[config.mk]
export PLATFORM = asap7
export DESIGN_NAME = div_unit
export DESIGN_NICKNAME = d
export VERILOG_FILES = /design/src/rtl/div_unit.sv
export SDC_FILE = /design/constraint.sdc
export NUM_CORES = 1
export LEC_CHECK = 0
export ABC_AREA = 1
export BUFFER_PORTS_ARGS = -buffer_cell BUFx4_ASAP7_75t_R
export CORE_MARGIN = 1
export CORE_UTILIZATION = 30
export CORNER = TC
export CTS_CLUSTER_DIAMETER = 50
export DETAILED_ROUTE_END_ITERATION = 16
export GPL_ROUTABILITY_DRIVEN = 0
export PLACE_DENSITY_LB_ADDON = 0.08
export SLEW_MARGIN = 20
export SYNTH_ARGS = -nofsm -noshare
export SYNTH_HDL_FRONTEND = slang
export SYNTH_SLANG_ARGS = --single-unit
export TNS_END_PERCENT = 10
[constraint.sdc]
# times in ps, capacitances in fF
create_clock -name clk -period 570 [get_ports clk]
set_input_delay 0 -clock clk [delete_from_list [all_inputs] [get_ports clk]]
set_output_delay 0 -clock clk [all_outputs]
set_load 1 [all_outputs]
[src/rtl/div_unit.sv]
`default_nettype none
// +----------------------------------------------------------------------+
// | div_unit: iterative RV32M DIV/DIVU/REM/REMU restoring divider.       |
// | Signed ops are built only when DIV_SIGNED_EN is defined.   Rev 1.0   |
// +----------------------------------------------------------------------+
module div_unit #(
  parameter int word_width = 32
) (
  input  logic                  clk,
  input  logic                  reset,
  input  logic                  start,
  input  logic [1:0]            op,
  input  logic [word_width-1:0] dividend,
  input  logic [word_width-1:0] divisor,
  output logic                  busy,
  output logic                  wren,
  output logic [word_width-1:0] data_out
);

  localparam int c_cnt_w = (word_width > 1) ? $clog2(word_width) : 1;
  localparam logic [c_cnt_w-1:0] c_last = c_cnt_w'(word_width - 1);

  typedef enum logic [1:0] {
    S_IDLE  = 2'd0,
    S_CALC  = 2'd1,
    S_FIXUP = 2'd2,
    S_DONE  = 2'd3
  } state_t;

  state_t                state_q, state_d;
  logic [c_cnt_w-1:0]    cnt_q, cnt_d;
  logic                  op_rem_q, op_rem_d;
  logic                  div_zero_q, div_zero_d;
  logic [word_width-1:0] dvd_orig_q, dvd_orig_d;
  logic [word_width-1:0] dvs_mag_q, dvs_mag_d;
  logic [word_width-1:0] quo_q, quo_d;
  logic [word_width-1:0] rem_q, rem_d;
  logic                  busy_q, busy_d;
  logic                  wren_q, wren_d;
  logic [word_width-1:0] data_out_q, data_out_d;

  logic [word_width-1:0] w_dvd_mag;
  logic [word_width-1:0] w_dvs_mag;
  logic [word_width:0]   w_shift;
  logic [word_width:0]   w_trial;
  logic [word_width-1:0] w_quo_res;
  logic [word_width-1:0] w_rem_res;

`ifdef DIV_SIGNED_EN
  localparam logic [word_width-1:0] c_min = {1'b1, {(word_width-1){1'b0}}};

  logic quo_neg_q, quo_neg_d;
  logic rem_neg_q, rem_neg_d;
  logic ovf_q, ovf_d;
  logic w_is_signed;

  assign w_is_signed = ~op[0];
  assign w_dvd_mag   = (w_is_signed && dividend[word_width-1]) ? -dividend : dividend;
  assign w_dvs_mag   = (w_is_signed && divisor[word_width-1])  ? -divisor  : divisor;
`else
  logic unused_op0;

  assign unused_op0 = op[0];
  assign w_dvd_mag  = dividend;
  assign w_dvs_mag  = divisor;
`endif

  // One restoring step: the extra top bit of w_trial is the borrow.
  assign w_shift = {rem_q, quo_q[word_width-1]};
  assign w_trial = w_shift - {1'b0, dvs_mag_q};

  always_comb begin
    w_quo_res = quo_q;
    w_rem_res = rem_q;
`ifdef DIV_SIGNED_EN
    if (quo_neg_q) w_quo_res = -quo_q;
    if (rem_neg_q) w_rem_res = -rem_q;
    if (ovf_q) begin
      w_quo_res = c_min;
      w_rem_res = '0;
    end
`endif
    if (div_zero_q) begin
      w_quo_res = '1;
      w_rem_res = dvd_orig_q;
    end
  end

  always_comb begin
    state_d    = state_q;
    cnt_d      = cnt_q;
    op_rem_d   = op_rem_q;
    div_zero_d = div_zero_q;
    dvd_orig_d = dvd_orig_q;
    dvs_mag_d  = dvs_mag_q;
    quo_d      = quo_q;
    rem_d      = rem_q;
    busy_d     = busy_q;
    wren_d     = 1'b0;
    data_out_d = data_out_q;
`ifdef DIV_SIGNED_EN
    quo_neg_d  = quo_neg_q;
    rem_neg_d  = rem_neg_q;
    ovf_d      = ovf_q;
`endif

    case (state_q)
      S_IDLE, S_DONE: begin
        if (start) begin
          state_d    = S_CALC;
          cnt_d      = '0;
          op_rem_d   = op[1];
          div_zero_d = (divisor == '0);
          dvd_orig_d = dividend;
          dvs_mag_d  = w_dvs_mag;
          quo_d      = w_dvd_mag;
          rem_d      = '0;
          busy_d     = 1'b1;
`ifdef DIV_SIGNED_EN
          quo_neg_d  = w_is_signed & (dividend[word_width-1] ^ divisor[word_width-1]);
          rem_neg_d  = w_is_signed & dividend[word_width-1];
          ovf_d      = w_is_signed && (dividend == c_min) && (divisor == '1);
`endif
        end else if (state_q == S_DONE) begin
          state_d = S_IDLE;
        end
      end

      S_CALC: begin
        if (!w_trial[word_width]) begin
          rem_d = w_trial[word_width-1:0];
          quo_d = {quo_q[word_width-2:0], 1'b1};
        end else begin
          rem_d = w_shift[word_width-1:0];
          quo_d = {quo_q[word_width-2:0], 1'b0};
        end
        cnt_d = cnt_q + c_cnt_w'(1);
        if (cnt_q == c_last) state_d = S_FIXUP;
      end

      S_FIXUP: begin
        data_out_d = op_rem_q ? w_rem_res : w_quo_res;
        wren_d     = 1'b1;
        busy_d     = 1'b0;
        state_d    = S_DONE;
      end

      default: state_d = S_IDLE;
    endcase
  end

  always_ff @(posedge clk) begin
    if (reset) begin
      state_q    <= S_IDLE;
      cnt_q      <= '0;
      op_rem_q   <= 1'b0;
      div_zero_q <= 1'b0;
      dvd_orig_q <= '0;
      dvs_mag_q  <= '0;
      quo_q      <= '0;
      rem_q      <= '0;
      busy_q     <= 1'b0;
      wren_q     <= 1'b0;
      data_out_q <= '0;
`ifdef DIV_SIGNED_EN
      quo_neg_q  <= 1'b0;
      rem_neg_q  <= 1'b0;
      ovf_q      <= 1'b0;
`endif
    end else begin
      state_q    <= state_d;
      cnt_q      <= cnt_d;
      op_rem_q   <= op_rem_d;
      div_zero_q <= div_zero_d;
      dvd_orig_q <= dvd_orig_d;
      dvs_mag_q  <= dvs_mag_d;
      quo_q      <= quo_d;
      rem_q      <= rem_d;
      busy_q     <= busy_d;
      wren_q     <= wren_d;
      data_out_q <= data_out_d;
`ifdef DIV_SIGNED_EN
      quo_neg_q  <= quo_neg_d;
      rem_neg_q  <= rem_neg_d;
      ovf_q      <= ovf_d;
`endif
    end
  end

  assign busy     = busy_q;
  assign wren     = wren_q;
  assign data_out = data_out_q;

endmodule
`default_nettype wire

==> results of run 1 <==
registers in the layout (all words and copies together) (netlist names):
signal      count
dvs_mag_q      32
quo_q          32
data_out       32
op_rem_q        1
rem_q          32
busy            1
div_zero_q      1
cnt_q           5
state_q         2
wren            1
dvd_orig_q     32
metrics by stage:
step           instances  worst slack, ps  utilization [%]  cell area [sq um]  total power, mW
4_1_cts             1892              102             37.0                202             2.23
5_1_grt             1896             79.4             37.1                202             2.60
3_5_place_dp        1634              111             32.6                178             1.79
3_3_place_gp        1629              113             32.5                177             1.79
6_report            1896              105             37.1                202             2.21
2_1_floorplan       1422              168                -                166             1.63
critical path, cell delays in order (launching register included):
cell      delay, ps
DFFHQNx1         66
INVx1            20
NOR2x1           18
INVx1            15
FAx1             33
INVx1            33
OAI21x1          15
AOI21x1          16
NAND2x1          16
AOI21x1          11
OAI21x1          29
NAND3x2          18
NAND2x2          88
NOR2x1           35
OAI21x1          19
AOI21x1          11
kinds of logic after synthesis:
group | count (synthesis) | synth area share, %
simple gates | 342 | 18.7
buf+inv | 307 | 9.68
fa+ha+maj | 2 | 0.201
xor+xnor | 72 | 6.94
flops | 171 | 30.0
compound gates | 528 | 34.5
cell usage in the layout, fill, tap and decap left out, drive strengths merged, types with 2 or more instances in the layout:
master and instances:
AO221 3, AO22 28, OA21 145, OAI21 63, AO32 28, NAND2 144, XNOR2 19, OR4 4
OA211 5, AND3 42, NOR3 2, AND2 24, AO21 86, OR5 5, NOR2 112, BUF 373
NAND3 6, OR3 3, XOR2 53, AOI21 169, INV 235, DFFHQN 171
cell type report:
class	count	area (sq um)
clock buffers	21	6.23
clock inverters	11	1.40
fillers	2808	343
inverters	225	9.90
multi-input cells	944	101
flip-flops and latches	171	49.9
well taps	172	5.02
repair buffers	352	29.5
where the power goes:
group	internal [mW]	switching, mW	leakage (nW)	total [mW]
clock	0.245	0.174	11.3	0.419
sequential	0.424	0.0699	38.0	0.494
combinational	0.513	0.786	141	1.30
how the worst min path moves through the flow:
stage / startpoint / endpoint / depth (start not counted)
5_1_grt: divisor[13] / dvs_mag_q[13] / 5
3_3_place_gp: divisor[16] / dvs_mag_q[16] / 2
4_1_cts: divisor[31] / dvs_mag_q[31] / 5
2_1_floorplan: divisor[18] / dvs_mag_q[18] / 1
3_5_place_dp: divisor[16] / dvs_mag_q[16] / 2
6_report: reset / dvd_orig_q[1] / 5
layer usage:
metal	GRT usage, %	wire [microns]
M2	20.1	2040
M3	18.1	2300
M4	2.17	187
M5	1.89	110
M6	0	0
M7	0	0
==> metrics.yaml, run 1 <==
max-clock-path-buffers: 2
number_of_global_route_vias_before_repair: 12400
global_route.usage.total_pct: 8.73
dp.final_hpwl_microns: 3330
synth_area_leader_cell: "DFFHQNx1"
synth_common_cells: "INVx1 (224), DFFHQNx1 (171), AOI21x1 (169)"
worstSetupPathType: "reg -> reg"
status: "finished, final reports clean"
synth.yosys.warnings: 1
postSynthRegisterBits: 171
grt_first_pass_wirelength_microns: 6910
synth_area_sq_um: 166
worst_slew_pin_slew_ps: 199
via_density_per_instance: 6.80
endpoint: "rem_q[10]"
post_cts_resized: 0
pin_count: 103
tritoncts.num_buffers: 17
post-route-period-util_pct: 81.6
synth.most_common_cell: "INVx1"
cellLeakagePower_nw: 191
areaGrowthSynthToFinish_pct: 21.6
vias: 12900
start_util_pct: 30.5
design.die.area_sq_um: 653
synth_async_sr_flop_share_pct: 0
clock-skew-final_ps: 9.30
critical_path_endpoint_category: "flop"
syn-instance-count: 1422
drive_above_1_share_pct: 37.1
cts.sinks: 171
wirelength_per_cell_microns: 2.44
grt_remaining_overflow: 0
synth-seq-area-share_pct: 30.0
ir_drop_worst_vdd_mv: 4.32
cap_viol_max_count: 0
drc_errors: 0
fin_tns_setup_ps: 0
pwr_density_cell_nw_per_um2: 10900
min_period_ps: 465
reg2reg_setup_slack_ps: 105
required_ps: 641
maxClockFrequency_mhz: 2150
hp-class: "in -> reg"
placeableCoreArea_sq_um: 545
postRouteAntennaNets: 0
drt_wl_total_microns: 4630
firstDrtPassIters: 4
synthesis.area_per_instance_sq_um: 0.117
synth_top_cells_by_area: "DFFHQNx1 (30%), AOI21x1 (12%), OA21x2 (8.9%)"
die-width_microns: 25.6
cts.htree.levels: 4
dominantRegCellSynth: "DFFHQNx1"
regToRegEndpoint: "rem_q[10]"
hold_slack_ps: 4.85
clk_root_buffer_cell: "BUFx8"
antenna_cell_count: 0
timing_max_transition_violations_final: 0
cts_tree: "built"
finalHoldViolCount: 0
timing.critical_path.arrival_ps: 536
dieHeight_microns: 25.6
start_kind: "flop"
critical_path.reg2reg.startpoint: "quo_q[31]"
path_max_fanout: 30
setup-violations-final: 0
slew-limit-headroom_pct: 37.9
clk_latency_ps: 85
grt_setup_unrepaired: "false"
startpoint: "quo_q[31]"
clk_pin_slew_worst_paths_ps: 14
layout.nets: 1781
r2r_cells: 15
numPortBuffers: 101
cts_post_setup_buffers_inserted: 0
grt_start_max_net_pins: 52
post_cts_hold_buffer_count: 226
floorplan.rows: 86
synth_cell_types: 33
drt-initial-drc-count: 154
syn-num-nets: 1492
yosys.area.top_type_share_pct: 30.0
No activity file was read; power rests on OpenSTA's default activity.
==> run 2: changes to the inputs <==
Clock period 570 ps to 400 ps, I/O delays scaled along.
==> run 2 against run 1 <==
  * Wire length grew 3.1%
  * Utilization grew 1.2 points
  * Register-to-register slack worse by 91 ps
  * Design area increased by 3.3%
  * Power rose by 49%
  * Via count up 4.7%
  * Critical path type unchanged
==> metrics.yaml, run 2 (synthesis results as in run 1) <==
start_kind: "flop"
startpoint: "rem_q[26]"
r2r_cells: 12
inst_count_dp: 1698
critical_path.reg2reg.startpoint: "rem_q[26]"
critPathSlowestCell: "DFFHQNx1"
critical_path_endpoint_category: "flop"
antenna_cell_count: 0
pwr_density_cell_nw_per_um2: 15700
min_period_ps: 386
final.fill_count: 2898
vias: 13500
cts.sinks: 171
cap_viol_max_count: 0
post-route-period-util_pct: 96.5
reg2reg_setup_slack_ps: 14
cts_tree: "built"
regToRegEndpoint: "rem_q[31]"
die-width_microns: 25.6
postLayoutCoreUtil_pct: 38.4
numPortBuffers: 101
fin_tns_setup_ps: 0
clk_root_buffer_cell: "BUFx8"
total_power_mw: 3.29
placeableCoreArea_sq_um: 545
maxClockFrequency_mhz: 2590
floorplan.rows: 86
pin_count: 103
hold_slack_ps: 3.73
wirelength_per_cell_microns: 2.43
m4_wirelength_microns: 226
via_density_per_instance: 6.87
dp.final_hpwl_microns: 3500
clock-skew-final_ps: 14.5
cpPeakStageDelay_ps: 63
dp_slack_ps: 14.3
global_route.usage.total_pct: 9.03
cts.htree.levels: 4
path_max_fanout: 9
number_of_global_route_vias_before_repair: 12900
critical_path.cell_chain: "XOR2x2, NOR2x1, NAND2x1, NOR2x1, AOI21x1, OAI21x1, NOR2x2, NOR2x2, BUFx6f, NAND2x1, NAND2x1, AOI21x1"
finalWorstSetupSlack_ps: 14.1
layout.nets: 1850
tritoncts.num_buffers: 17
grt_start_max_net_pins: 47
clk_latency_ps: 89
finalHoldViolCount: 0
drt-initial-drc-count: 201
timing.hold.worst_path_depth: 5
layout.cells.non_filler: 1964
layout_common_cells: "BUFx2 (226), INVx1 (219), DFFHQNx1 (171), AOI21x1 (169), OA21x2 (145)"
min_delay_worst_endpoint: "dvs_mag_q[12]"
slew-limit-headroom_pct: 47.5
timing.critical_path.arrival_ps: 447
layout_commonest_cell: "BUFx2"
postRouteAntennaNets: 0
worstSetupPathType: "reg -> reg"
design.die.area_sq_um: 653
setup-violations-final: 0
areaGrowthSynthToFinish_pct: 25.7
worst_slew_pin_slew_ps: 168
cpMostUsedCell: "NAND2x1"
grt_setup_unrepaired: "true"
cellLeakagePower_nw: 203
worst_hold_start: "divisor[12]"
design_area_sq_um: 209
required_ps: 461
drive_above_1_share_pct: 39.7
start_util_pct: 30.5
grt_remaining_overflow: 0
drt_wl_total_microns: 4780
drc_errors: 0
clk_pin_slew_worst_paths_ps: 15
firstDrtPassIters: 4
detailroute.wirelength.m3_microns: 2380
dieHeight_microns: 25.6
post_route_m2_wirelength_microns: 2080
max-clock-path-buffers: 2
hp-class: "in -> reg"
ir_drop_worst_vdd_mv: 5.62
status: "finished, final reports clean"
grt_first_pass_wirelength_microns: 7140
placement.cell_area_sq_um: 184
timing_max_transition_violations_final: 0
[run 2: changes by cell type in the layout (fill, tap and decap cells not counted), moves of 2 or more]
| cell | delta |
|---|---|
| INVx2 | +2 |
| BUFx4f | +2 |
| INVx8 | -2 |
| BUFx3 | +68 |
| BUFx2 | -2 |
| INVx1 | -2 |
| INVx5 | -2 |
| CKINVDCx5p33 | +3 |
[run 2: worst max-delay path, delay by kind of cell, from the launching register on]
kind	cells	cell delay [ps]
AND/OR/NAND/NOR	7	148
AO/OA/AOI/OAI	3	69
flip-flops	1	63
XOR/XNOR	1	47
buffers and inverters	1	27
[run 2: worst max path at each step]
stage | to | slack [ps] | cells after the start
after CTS | rem_q[12] | 6 | 12
final | rem_q[31] | 14 | 12
after floorplan | rem_q[23] | -1 | 16
after detailed placement | rem_q[25] | 14 | 13
after global placement | rem_q[25] | 15 | 13
after global routing | rem_q[31] | -5 | 12
[run 2: area by class of cell]
class	count	area (sq um)	share of cell area (%)
multi-input combinational	944	101	48.1
sequential	171	49.9	23.8
timing repair buffer	421	35.7	17.1
inverter	225	9.93	4.75
clock buffer	20	6.15	2.94
tap	172	5.02	2.40
clock inverter	11	1.95	0.934
[run 2: metal layers]
layer / GRT usage [%] / share of wire, % / vias to the layer above
M1: - / - / 5382
M2: 21.1 / 43 / 7562
M3: 18.8 / 50 / 472
M4: 2.01 / 4.7 / 86
M5: 1.66 / 1.9 / 0
M6: 0 / 0 / 0
M7: 0 / 0 / -
[run 2: repair_timing]
| item | in CTS | in global routing |
|---|---|---|
| hold endpoints to repair | 124 | 5 |
| gates resized for setup | 0 | 5 |
| setup buffers | 0 | 9 |
| endpoints found under the setup margin | 0 | 29 |
| hold buffers | 221 | 5 |
[run 2: power by group]
| part | switching (mW) | internal [mW] |
|---|---|---|
| sequential | 0.0564 | 0.604 |
| combinational | 1.20 | 0.836 |
| clock | 0.247 | 0.346 |
